**src/rtl/serializer_pkg.sv**
```systemverilog
// Shared types and helpers for the word serializer.
//   ser_state_t : FSM state encoding (idle / shifting out beats)
//   beats_f     : number of beats a word splits into, used for derived-parameter checks
package serializer_pkg;

  typedef enum logic {SER_IDLE, SER_SHIFT} ser_state_t;

  function automatic int unsigned beats_f(input int unsigned word_w, input int unsigned beat_w);
    return word_w / beat_w;
  endfunction

endpackage

```
**src/rtl/beat_counter.sv**
```systemverilog
// Beat index counter for the word serializer.
// Ports:
//   clk      : clock
//   reset    : synchronous active-high reset, clears the count
//   clr      : restart at beat 0 (a new word was loaded); wins over inc
//   inc      : advance one beat, wrapping from MAX back to 0
//   o_count  : current beat index
//   o_at_max : count is on the final beat (MAX)
module beat_counter #(
  parameter int unsigned CNT_W = 2,
  parameter int unsigned MAX   = 3
) (
  input  logic             clk,
  input  logic             reset,
  input  logic             clr,
  input  logic             inc,
  output logic [CNT_W-1:0] o_count,
  output logic             o_at_max
);

  logic [CNT_W-1:0] count_q, count_d;

  assign o_count  = count_q;
  assign o_at_max = (count_q == CNT_W'(MAX));

  always_comb begin
    count_d = count_q;
    if (clr) begin
      count_d = '0;
    end else if (inc) begin
      count_d = o_at_max ? '0 : count_q + CNT_W'(1);
    end
  end

  always_ff @(posedge clk) begin
    if (reset) begin
      count_q <= '0;
    end else begin
      count_q <= count_d;
    end
  end

endmodule

```
**src/rtl/word_serializer.sv**
```systemverilog
// Unpacks one WORD_WIDTH word into WORD_WIDTH/BEAT_WIDTH beats on a valid/ready stream,
// marking the final beat of each word with o_last.
// Build option: define WORD_SERIALIZER_MSB_FIRST_EN to send the most significant beat first;
// by default the least significant beat goes first.
// Ports:
//   clk, reset : clock, synchronous active-high reset (dominates clk_en)
//   clk_en     : global advance enable; low freezes the block and drops o_valid/o_ready
//   i_valid, i_data, o_ready : word input handshake
//   o_valid, o_data, o_last, i_ready : beat output handshake
module word_serializer
  import serializer_pkg::*;
#(
  parameter int unsigned           WORD_WIDTH  = 32,
  parameter int unsigned           BEAT_WIDTH  = 8,
  parameter logic [WORD_WIDTH-1:0] RESET_VALUE = '0
) (
  input  logic                  clk,
  input  logic                  reset,
  input  logic                  clk_en,
  input  logic                  i_valid,
  output logic                  o_ready,
  input  logic [WORD_WIDTH-1:0] i_data,
  output logic                  o_valid,
  input  logic                  i_ready,
  output logic [BEAT_WIDTH-1:0] o_data,
  output logic                  o_last
);

  localparam int unsigned BEATS = beats_f(WORD_WIDTH, BEAT_WIDTH);
  localparam int unsigned CNT_W = (BEATS < 2) ? 1 : $clog2(BEATS);

  if ((WORD_WIDTH % BEAT_WIDTH) != 0 || BEATS < 2) begin : g_param_check
    $error("word_serializer: WORD_WIDTH must be a multiple of BEAT_WIDTH with at least 2 beats");
  end

  ser_state_t                       state_q, state_d;
  logic                             valid_q, valid_d;
  logic [WORD_WIDTH-1:0]            word_q;
  logic                             load;
  logic [CNT_W-1:0]                 cnt;
  logic                             at_max;
  logic                             word_acc;
  logic                             beat_xfer;
  logic [CNT_W-1:0]                 beat_idx;
  logic [BEATS-1:0][BEAT_WIDTH-1:0] beats;

  assign word_acc  = i_valid && o_ready;
  assign beat_xfer = o_valid && i_ready;

  assign o_valid = valid_q && clk_en;
  assign o_last  = valid_q && at_max;
  // Accepting on the last beat's transfer keeps back-to-back words bubble-free.
  assign o_ready = clk_en && (state_q == SER_IDLE || (valid_q && o_last && i_ready));

  beat_counter #(
    .CNT_W (CNT_W),
    .MAX   (BEATS - 1)
  ) u_beat_counter (
    .clk      (clk),
    .reset    (reset),
    .clr      (load),
    .inc      (beat_xfer),
    .o_count  (cnt),
    .o_at_max (at_max)
  );

  always_comb begin
    state_d = state_q;
    valid_d = valid_q;
    load    = 1'b0;
    unique case (state_q)
      SER_IDLE: begin
        if (word_acc) begin
          state_d = SER_SHIFT;
          valid_d = 1'b1;
          load    = 1'b1;
        end
      end
      SER_SHIFT: begin
        if (beat_xfer && at_max) begin
          if (word_acc) begin
            load = 1'b1;
          end else begin
            state_d = SER_IDLE;
            valid_d = 1'b0;
          end
        end
      end
    endcase
  end

  always_ff @(posedge clk) begin
    if (reset) begin
      state_q <= SER_IDLE;
      valid_q <= 1'b0;
      word_q  <= RESET_VALUE;
    end else begin
      state_q <= state_d;
      valid_q <= valid_d;
      if (load) begin
        word_q <= i_data;
      end
    end
  end

  // Packed view: beats[k] is word bits [k*BEAT_WIDTH +: BEAT_WIDTH].
  assign beats = word_q;

`ifdef WORD_SERIALIZER_MSB_FIRST_EN
  assign beat_idx = CNT_W'(BEATS - 1) - cnt;
`else
  assign beat_idx = cnt;
`endif

  assign o_data = beats[beat_idx];

`ifdef FORMAL
  a_stall_stable: assert property (@(posedge clk) disable iff (reset)
    (o_valid && !i_ready) |=> ($stable(o_data) && $stable(o_last)));
  a_count_range: assert property (@(posedge clk) (32'(cnt) < BEATS));
  a_reset_idle: assert property (@(posedge clk) reset |=> !o_valid);
`endif

endmodule

```
**config.mk**
```make
export PLATFORM = asap7
export DESIGN_NAME = word_serializer
export DESIGN_NICKNAME = d
export VERILOG_FILES = /design/src/rtl/serializer_pkg.sv /design/src/rtl/beat_counter.sv /design/src/rtl/word_serializer.sv
export SDC_FILE = /design/constraint.sdc
export NUM_CORES = 1
export LEC_CHECK = 0
export BUFFER_PORTS_ARGS = -buffer_cell BUFx4_ASAP7_75t_R
export CORE_ASPECT_RATIO = 1.5
export CORE_UTILIZATION = 53
export CORNER = TC
export DETAILED_ROUTE_END_ITERATION = 10
export GPL_ROUTABILITY_DRIVEN = 0
export PLACE_DENSITY_LB_ADDON = 0.05
export SETUP_SLACK_MARGIN = 5.0
export SLEW_MARGIN = 20
export SYNTH_ARGS = -nofsm -noshare
export SYNTH_HDL_FRONTEND = slang
export SYNTH_HIERARCHICAL = 1
export SYNTH_MINIMUM_KEEP_SIZE = 0
export SYNTH_SLANG_ARGS = --single-unit
```
**constraint.sdc**
```tcl
# times in ps, capacitances in fF
create_clock -name clk -period 290 [get_ports clk]
set_input_delay 58 -clock clk [delete_from_list [all_inputs] [get_ports clk]]
set_output_delay 58 -clock clk [all_outputs]
set_load 10 [all_outputs]
```
### Yosys cells after proc, flatten, opt, wreduce, memory -nomap -nowiden

Index checks and enable logic that the tools add are counted.

| word-level totals | value |
|---|---|
| flip-flop bits (word level) | 36 |
| input port bits | 37 |
| output and inout bits | 11 |

| cells by class | value |
|---|---|
| order comparisons | 1 |
| bitwise logic cells | 1 |
| mux-type cells | 12 |
| reductions and logical operators | 11 |
| $add $sub $neg | 1 |
| equal/unequal tests | 4 |

Operators with widths:

| cell | count |
|---|---|
| $bmux 8 s2 | 1 |
| $logic_and 1x1->1 | 8 |
| $mux 8 | 1 |
| $mux 1 | 6 |
| $pmux 1 s2 | 3 |
| $ne 2x2->1 const B | 2 |
| $lt 2x3->1 const B | 1 |
| $reduce_and 3->1 | 1 |
| $add 2x1->2 const B | 1 |
| $eq 2x2->1 const B | 1 |
| $mux 2 | 1 |
| $ne 2x1->1 const B | 1 |
| $reduce_or 2->1 | 1 |
| $logic_or 1x1->1 | 1 |
| $not 1->1 | 1 |

### Logic depth before layout (Yosys ltp)

Gate-level depths: netlist of run 1.

| logic depth | value |
|---|---|
| word-level depth | 11 |
| gate-level depth with buffers | 6 |
| depth with buffers taken out | 6 |

### Cells and area by module

Netlist of run 1, hierarchy kept.

Modules (own cells, without submodules):

| module | times used | area an instance (um2) | cells each |
|---|---|---|---|
| word_serializer | 1 | 22.570 | 169 |
| beat_counter | 1 | 1.531 | 13 |

### Worst setup path before layout of run 1

OpenSTA, ideal clock, no wires.

| path | value |
|---|---|
| path type | reg2out |
| start point | register u_beat_counter.count_q[0] (netlist: u_beat_counter/o_count[0]) |
| end point | output o_data[0] |
| stages on the path, launching flop included | 6 |
| path slack | 4.8 ps |
| path buffers | 1 |
| arrival time | 227.2 ps |
| data required time | 232.0 ps |
| cells stage by stage | DFFHQNx1 -> INVx4 -> BUFx2 -> INVx1 -> OA211x2 -> AO21x1 |

| on the way | value |
|---|---|
| longest elaborated chain between the ends | 2 |

Ends and longest elaborated chain:

| item | line | source |
|---|---|---|
| start: declaration | beat_counter.sv:21 | `logic [CNT_W-1:0] count_q, count_d;` |
| start signal: assignment | beat_counter.sv:39 | `count_q <= count_d;` |
| $bmux 8 s2 | word_serializer.sv:115 | `assign o_data = beats[beat_idx];` |
| $mux 8 (implied by the code) | word_serializer.sv:115 |  |
| end: declaration | word_serializer.sv:25 | `output logic [BEAT_WIDTH-1:0] o_data,` |

Every way passes these cells. The select of a mux whose other input is x is not followed.

### Final worst setup path of run 1

| path | value |
|---|---|
| start point | register u_beat_counter.count_q[1] (netlist: u_beat_counter/o_count[1]) |
| end point | output o_data[7] |

The elaborated chain is that of the path after synthesis.

==> flow_metrics.tcl, run 1 <==
set metrics [dict create \
    io_buffers 47 \
    dr_wl_m3_um 278 \
    ys_seq_area_frac 0.436 \
    grt_max_degree 18 \
    setup_viol_count_final 9 \
    yosysUniqueCellTypes 23 \
    netlist_instances 182 \
    vias_per_cell 5.99 \
    cp.required_ps 232 \
    slew_violations 0 \
    p_int_mw 0.259 \
    syn-mean-instance-area_sq_um 0.132 \
    fin_hold_ws_ps 20.8 \
    area.growth.synth_to_final_pct 37.1 \
    cts_sinks 36 \
    relSlewSlack 0.862 \
    synth.area.top_cells "DFFHQNx1 44%, AO22x2 18%, INVx1 6.5%" \
    ir_worst_vdd_uv 7530 \
    power_frac_seq 0.467 \
    cts-root-buf "BUFx2" \
    cp.arrival_ps 263 \
    fin_skew_ps 5.49 \
    swShare 0.253 \
    detail_route.first_pass.iterations 2 \
    cts_tree "built" \
    combPwrFrac 0.189 \
    ant_nets 0 \
    crit_slowest_cell "DFFHQNx1" \
    drc 0 \
    post-place-ws_ps 11.7 \
    drt-total-wl_um 514 \
    endpoint_kind "output pin" \
    core-area_sq_um 44.2 \
    fin_nets 277 \
    syn_area_sq_um 24.1 \
    fin_crit_sh 1.11 \
    fin_util 0.748 \
    violations "setup timing" \
    critPathKind "flop to output pin" \
    clkPwrFrac 0.344 \
    ys_ff_latch 36 \
    hold_violations 0 \
    max-clock-path-buffers 2 \
    clk_pin_slew_ps 37 \
    syn-num-nets 219 \
    antenna_cells 0 \
    grt_setup_unrepaired "yes" \
    m2Wirelength_um 177 \
    drv_cap 0 \
    fin_area_sq_um 33.0 \
    grt_overflow_total 0 \
    dp_hpwl_um 374 \
    drive_gt1_frac 0.527 \
    die_h_um 10.3 \
    numCtsBuffers 5 \
    slowest_delay_ps 65 \
    track_usage 0.0839 \
    layout_setup_ws_ps -31.1 \
    min_period_ps 321 \
    synth.top_cell.area_share 0.436 \
    fp.dieW_um 7.51 \
    h-tree-depth 2 \
    initial_core_util 0.546 \
    ys_warn_count 33 \
    place_area_sq_um 30.3 \
    hold_path_class "input pin to flop" \
    crit_buf_inv 3 \
    first_global_vias 1846 \
    status "finished with violations" \
    fmax_mhz 3110 \
    tightest_slew_ps 44.3 \
    grt_pass1_wl_um 820 \
    dieArea_sq_um 77.0 \
    boundaryPins 48 \
    p_per_area_nw_per_um2 10500 \
    rows 30 \
    drt_iter0_markers 59 \
    critPathMaxFanout 8 \
    startpoint_type "flop" \
    wl_per_cell_um 1.71 \
    clk_latency_ps 53 \
    num_vias 1802 \
    leakagePower_nw 34.9 \
    critical-path-top-delay-family "buffers and inverters" \
    netlist.top_cell.by_area "DFFHQNx1" \
    path_cells "INVx2 -> BUFx12f -> NAND2x2 -> OA211x2 -> AO21x1 -> BUFx6f" \
    switchingPower_mw 0.0878 \
    cts_hold_buffers 0 \
    wl_m4_um 30 \
]
-- sequential cells by signal, indices dropped and copies added, names as in the netlist --
register	cells
beats	32
state_q	1
u_beat_counter/o_count	2
valid_q	1
-- metrics by stage --
step,cells,TNS [ps],power (mW)
after global placement,285,0,0.230
after floorplan,182,0,0.209
after CTS,299,-228,0.348
after detailed placement,285,0,0.231
final,301,-259,0.347
after global routing,301,-322,0.355
-- placed cells by master (no fill, tap or decap), drive strengths merged, types with 4 or more instances in the layout --
cell type / instances
AND2: 4
OA211: 9
INV: 40
AO21: 17
BUF: 68
AO22: 32
OA21: 4
NOR2: 11
NAND2: 10
DFFHQN: 36
-- final timing paths --
path,slack (ps),from,cells after the start,endpoint
min reg2reg,66,beats[30]$_SDFFE_PP0P_,2,beats[30]$_SDFFE_PP0P_
min,21,reset,2,state_q$_SDFF_PP0_
max,-31,u_beat_counter/o_count[1]$_SDFFE_PP0P_,6,o_data[7]
max reg2reg,30,u_beat_counter/o_count[0]$_SDFFE_PP0P_,6,beats[6]$_SDFFE_PP0P_
-- kinds of logic (layout without fill, tap and decap cells) --
kind of cell              after synthesis  count (layout)  synth area share
AOI/OAI and AO/OA                      64              64             0.325
buffers and inverters                  49             108             0.114
DFF                                    36              36             0.436
and+or+nand+nor                        32              32             0.118
xor gates and xnor gates                1               1           0.00726
-- area by class of cell --
class / instances / area (sq um)
multi-input cells: 97 / 11.1
clock buffers: 7 / 1.01
inverters: 39 / 1.81
repair buffers: 61 / 6.81
well taps: 60 / 1.75
clock inverters: 1 / 0.0729
flip-flops and latches: 36 / 10.5
fillers: 239 / 11.1
-- Yosys cell counts, drive strengths merged --
cell type  instances
AND2               4
AND3               3
AND4               1
AO21              17
AO22              32
AOI21              1
BUF               10
DFFHQN            36
INV               39
NAND2             10
NOR2              11
OA21               4
OA211              9
OAI22              1
OR2                2
OR3                1
XNOR2              1
-- worst reg2reg max path, delay by kind of cell (launching register included) --
family	cells	stage delay [ps]
flops	1	71
buf+inv	2	64
compound gates	2	62
simple gates	2	50
-- power by group through the flow --
stage | sequential (mW) | clock (mW) | combinational, mW
floorplan | 0.168 | 0 | 0.0409
global placement | 0.168 | 0 | 0.0615
detailed placement | 0.168 | 0 | 0.0624
CTS | 0.162 | 0.120 | 0.0655
global route | 0.162 | 0.125 | 0.0680
finish | 0.162 | 0.119 | 0.0658
-- what timing repair did --
item | 4_1_cts | 5_1_grt
gates cloned | 2 | 0
setup buffers | 4 | 2
endpoints found under the setup margin | 10 | 10
pin swaps | 3 | 1
resized for setup | 27 | 3
-- routing by layer --
layer	GRT usage	share of wire	up-vias
M1	-	-	722
M2	0.160	0.34	953
M3	0.185	0.54	98
M4	0.0279	0.058	29
M5	0.0334	0.054	0
M6	0	0	0
M7	0	0	-
No activity file was read; power rests on OpenSTA's default activity.
==> run 2, diff against run 1 <==
--- a/config.mk
+++ b/config.mk
@@ -13,6 +13,7 @@
 export GPL_ROUTABILITY_DRIVEN = 0
 export PLACE_DENSITY_LB_ADDON = 0.05
 export SETUP_SLACK_MARGIN = 5.0
+export SKIP_CTS_REPAIR_TIMING = 1
 export SLEW_MARGIN = 20
 export SYNTH_ARGS = -nofsm -noshare
 export SYNTH_HDL_FRONTEND = slang
==> run 2 against run 1 <==
The run still ends with setup timing unresolved. Register-to-register slack lost 5 ps. Routed wire length shrank 2.9%. Sequential power barely moved. Clock skew down 0.50 ps. Die area did not move. Global-route usage decreased by 0.45 points. Critical endpoint is now o_data[3]. Largest power group unchanged.
==> flow_metrics.tcl, run 2 (synthesis results as in run 1) <==
set metrics [dict create \
    cts_tree "built" \
    cts_sinks 36 \
    relSlewSlack 0.868 \
    place_area_sq_um 30.3 \
    hold_path_class "input pin to flop" \
    max-clock-path-buffers 2 \
    wl_per_cell_um 1.68 \
    critPathKind "flop to output pin" \
    fp.dieW_um 7.51 \
    grt_max_degree 33 \
    slew_violations 0 \
    drt_iter0_markers 54 \
    largest_reg_flops 32 \
    numCtsBuffers 5 \
    fmax_mhz 3060 \
    status "finished with violations" \
    r2r_slack_ps 25 \
    grt_overflow_total 0 \
    initial_core_util 0.546 \
    hold_violations 0 \
    vias_per_cell 6.00 \
    fin_crit_sh 1.13 \
    tightest_slew_ps 42.3 \
    critPathMaxFanout 8 \
    fin_area_sq_um 32.4 \
    io_buffers 47 \
    setup_viol_count_final 9 \
    fin_skew_ps 4.99 \
    ir_worst_vdd_uv 7340 \
    clk_pin_slew_ps 36 \
    dp_hpwl_um 374 \
    num_vias 1782 \
    fin_util 0.734 \
    violations "setup timing" \
    startpoint_type "flop" \
    final_common_cell "BUFx4" \
    layout_setup_ws_ps -37.2 \
    area.growth.synth_to_final_pct 34.5 \
    die_h_um 10.3 \
    drc 0 \
    dieArea_sq_um 77.0 \
    drive_gt1_frac 0.511 \
    leakagePower_nw 33.5 \
    rows 30 \
    p_per_area_nw_per_um2 10700 \
    drt-total-wl_um 499 \
    track_usage 0.0793 \
    h-tree-depth 2 \
    ant_nets 0 \
    antenna_cells 0 \
    endpoint_kind "output pin" \
    most-common-layout-cells "37 x BUFx4, 36 x DFFHQNx1, 35 x INVx1" \
    core-area_sq_um 44.2 \
    clk_latency_ps 53 \
    cts-root-buf "BUFx2" \
    cp.required_ps 232 \
    cp.arrival_ps 269 \
    boundaryPins 48 \
    grt_pass1_wl_um 776 \
    min_period_ps 327 \
    fin_nets 273 \
    drv_cap 0 \
    detail_route.first_pass.iterations 2 \
    grt_setup_unrepaired "yes" \
    first_global_vias 1772 \
]
run 2: per-stage QoR:
step / setup WS [ps] / hold slack (ps) / setup TNS [ps] / cells / total power [mW]
finish: -37.2 / 20.1 / -316 / 297 / 0.346
global route: -45.4 / 16.4 / -385 / 297 / 0.355
CTS: -52.9 / 19.6 / -447 / 293 / 0.345
detailed placement: 11.7 / 66.2 / 0 / 285 / 0.231
global placement: 15.9 / 66.3 / 0 / 285 / 0.230
floorplan: 4.85 / 55.2 / 0 / 182 / 0.209
run 2: final cells by class:
type | count | area, sq um
flip-flops and latches | 36 | 10.5
repair buffers | 57 | 6.37
clock buffers | 7 | 1.01
inverters | 39 | 1.81
clock inverters | 1 | 0.0729
multi-input cells | 97 | 10.9
fillers | 247 | 11.8
well taps | 60 | 1.75
run 2: power breakdown:
group	switching [mW]	internal [mW]
Sequential	0.00502	0.157
Clock	0.0517	0.0675
Combinational	0.0304	0.0349
Total	0.0872	0.259
run 2: worst max-delay path, stage by stage (launching register included):
cell and delay [ps]:
DFFHQNx1 69, INVx2 27, BUFx12f 25, NAND2x1 8
OA211x2 35, AO21x1 26, BUFx6f 24
run 2: path summary, 6_finish.rpt:
check                           end                                    from  cells past startpoint
max                       o_data[3]  u_beat_counter/o_count[1]$_SDFFE_PP0P_                      6
min              state_q$_SDFF_PP0_                                   reset                      2
max reg2reg   beats[6]$_SDFFE_PP0P_  u_beat_counter/o_count[0]$_SDFFE_PP0P_                      6
min reg2reg  beats[30]$_SDFFE_PP0P_                  beats[30]$_SDFFE_PP0P_                      2
run 2: routing by layer:
layer | global-route usage | vias to the layer above | wire length (um)
M1 | - | 714 | -
M2 | 0.154 | 941 | 169
M3 | 0.168 | 100 | 266
M4 | 0.0284 | 27 | 34
M5 | 0.0356 | 0 | 28
M6 | 0 | 0 | 0
M7 | 0 | - | 0
==> run 3, diff against run 2 <==
--- a/config.mk
+++ b/config.mk
@@ -7,8 +7,9 @@
 export LEC_CHECK = 0
 export BUFFER_PORTS_ARGS = -buffer_cell BUFx4_ASAP7_75t_R
 export CORE_ASPECT_RATIO = 1.5
-export CORE_UTILIZATION = 53
+export CORE_UTILIZATION = 55
 export CORNER = TC
+export CTS_BUF_LIST = BUFx8_ASAP7_75t_R
 export DETAILED_ROUTE_END_ITERATION = 10
 export GPL_ROUTABILITY_DRIVEN = 0
 export PLACE_DENSITY_LB_ADDON = 0.05
@@ -20,3 +21,4 @@
 export SYNTH_HIERARCHICAL = 1
 export SYNTH_MINIMUM_KEEP_SIZE = 0
 export SYNTH_SLANG_ARGS = --single-unit
+export TNS_END_PERCENT = 5
==> run 3 against run 2 <==
First-iteration DRC count shrank 24%. Via count is 1.3% higher. Setup slack gained 20 ps. Register-to-register slack worse by 26 ps. Critical path type unchanged. Highest routed layer unchanged. Critical path depth unchanged. Critical endpoint is now o_data[7]. Global-route usage increased by 0.14 points. Core utilization increased by 3.6 points. The run still ends with setup timing unresolved.
==> flow_metrics.tcl, run 3 (synthesis results as in run 1) <==
set metrics [dict create \
    hold_path_class "input pin to flop" \
    clk_latency_ps 47 \
    slew_violations 0 \
    wl_per_cell_um 1.62 \
    fin_nets 273 \
    hold_violations 0 \
    cts_tree "built" \
    initial_core_util 0.576 \
    startpoint_type "flop" \
    grt_overflow_total 0 \
    p_per_area_nw_per_um2 10800 \
    status "finished with violations" \
    drt_iter0_markers 41 \
    most-common-layout-cells "38 x BUFx4, 37 x INVx1, 35 x DFFHQNx1" \
    cp.arrival_ps 250 \
    slowest_delay_ps 59 \
    vias_per_cell 6.12 \
    dieArea_sq_um 74.8 \
    crit_slowest_cell "DFFHQNx1" \
    r2r_slack_ps -1 \
    grt_pass1_wl_um 753 \
    rows 29 \
    drive_gt1_frac 0.506 \
    drv_cap 0 \
    leakagePower_nw 32.9 \
    area.growth.synth_to_final_pct 33.7 \
    reg2reg_depth 6 \
    num_vias 1806 \
    drt-total-wl_um 477 \
    finalPower_mw 0.348 \
    clk_pin_slew_ps 14 \
    layout_setup_ws_ps -17.6 \
    critical-path-top-delay-family "buffers and inverters" \
    min_path_cells 2 \
    fin_skew_ps 1.86 \
    largest_reg_flops 32 \
    path_cells "INVx2 -> BUFx6f -> NAND2x1 -> OA211x2 -> AO21x1 -> BUFx6f" \
    fin_hold_ws_ps 33.0 \
    fp.dieW_um 7.40 \
    place_area_sq_um 30.0 \
    crit_cells 6 \
    post-place-ws_ps 15.0 \
    core-area_sq_um 41.9 \
    min_period_ps 308 \
    grt_max_degree 33 \
    fmax_mhz 3250 \
    drc 0 \
    endpoint_kind "output pin" \
    first_global_vias 1813 \
    io_buffers 47 \
    cp.required_ps 232 \
    h-tree-depth 2 \
    grt_setup_unrepaired "yes" \
    ir_worst_vdd_uv 6350 \
    max-clock-path-buffers 2 \
    boundaryPins 48 \
    cts-root-buf "BUFx8" \
    fillCellCount 226 \
    antenna_cells 0 \
    dp_hpwl_um 351 \
    final_common_cell "BUFx4" \
    crit_buf_inv 3 \
    cp_common_cell "BUFx6f" \
    ant_nets 0 \
    die_h_um 10.1 \
    critPathKind "flop to output pin" \
    cts_sinks 36 \
    numCtsBuffers 5 \
    tightest_slew_ps 116 \
    relSlewSlack 0.638 \
    critPathMaxFanout 8 \
    fin_area_sq_um 32.2 \
    detail_route.first_pass.iterations 2 \
    track_usage 0.0807 \
    setup_viol_count_final 9 \
    violations "setup timing" \
    fin_crit_sh 1.06 \
]
-- run 3: routing by layer --
metal | up-vias | track usage | wire length [um]
M7 | - | 0 | 0
M6 | 0 | 0 | 0
M5 | 0 | 0.0365 | 27
M4 | 29 | 0.0380 | 43
M3 | 107 | 0.164 | 245
M2 | 956 | 0.155 | 162
M1 | 714 | - | -
-- run 3: worst reg2reg max path, stage by stage, from the launching register on --
cell and delay (ps):
DFFHQNx1 59, BUFx3 28, NOR2x2 12, AND4x2 41
BUFx3 21, OA211x2 67, AO22x2 53
-- run 3: worst paths after layout --
kind | startpoint | end
setup / recovery | u_beat_counter/o_count[1]$_SDFFE_PP0P_ | o_data[7]
hold / removal | reset | state_q$_SDFF_PP0_
setup reg to reg | u_beat_counter/o_count[1]$_SDFFE_PP0P_ | beats[22]$_SDFFE_PP0P_
hold reg to reg | beats[3]$_SDFFE_PP0P_ | beats[3]$_SDFFE_PP0P_
-- run 3: layout make-up --
class | instances | area [sq um] | share of cell area
clock buffer | 6 | 1.05 | 0.0326
clock inverter | 2 | 0.0875 | 0.00271
inverter | 39 | 1.81 | 0.0561
multi-input combinational | 97 | 10.9 | 0.339
sequential | 36 | 10.5 | 0.326
tap | 58 | 1.69 | 0.0525
timing repair buffer | 57 | 6.15 | 0.191
-- run 3: where the power goes --
group          switching [mW]  internal (mW)
logic                  0.0300         0.0342
registers             0.00487          0.159
clock network          0.0481         0.0713
total                  0.0830          0.265
-- run 3: metrics by stage --
step	TNS [ps]	instances	utilization
after floorplan	0	182	-
after global placement	0	281	0.718
after detailed placement	0	281	0.718
after CTS	-295	289	0.745
after global routing	-198	295	0.770
final	-128	295	0.770
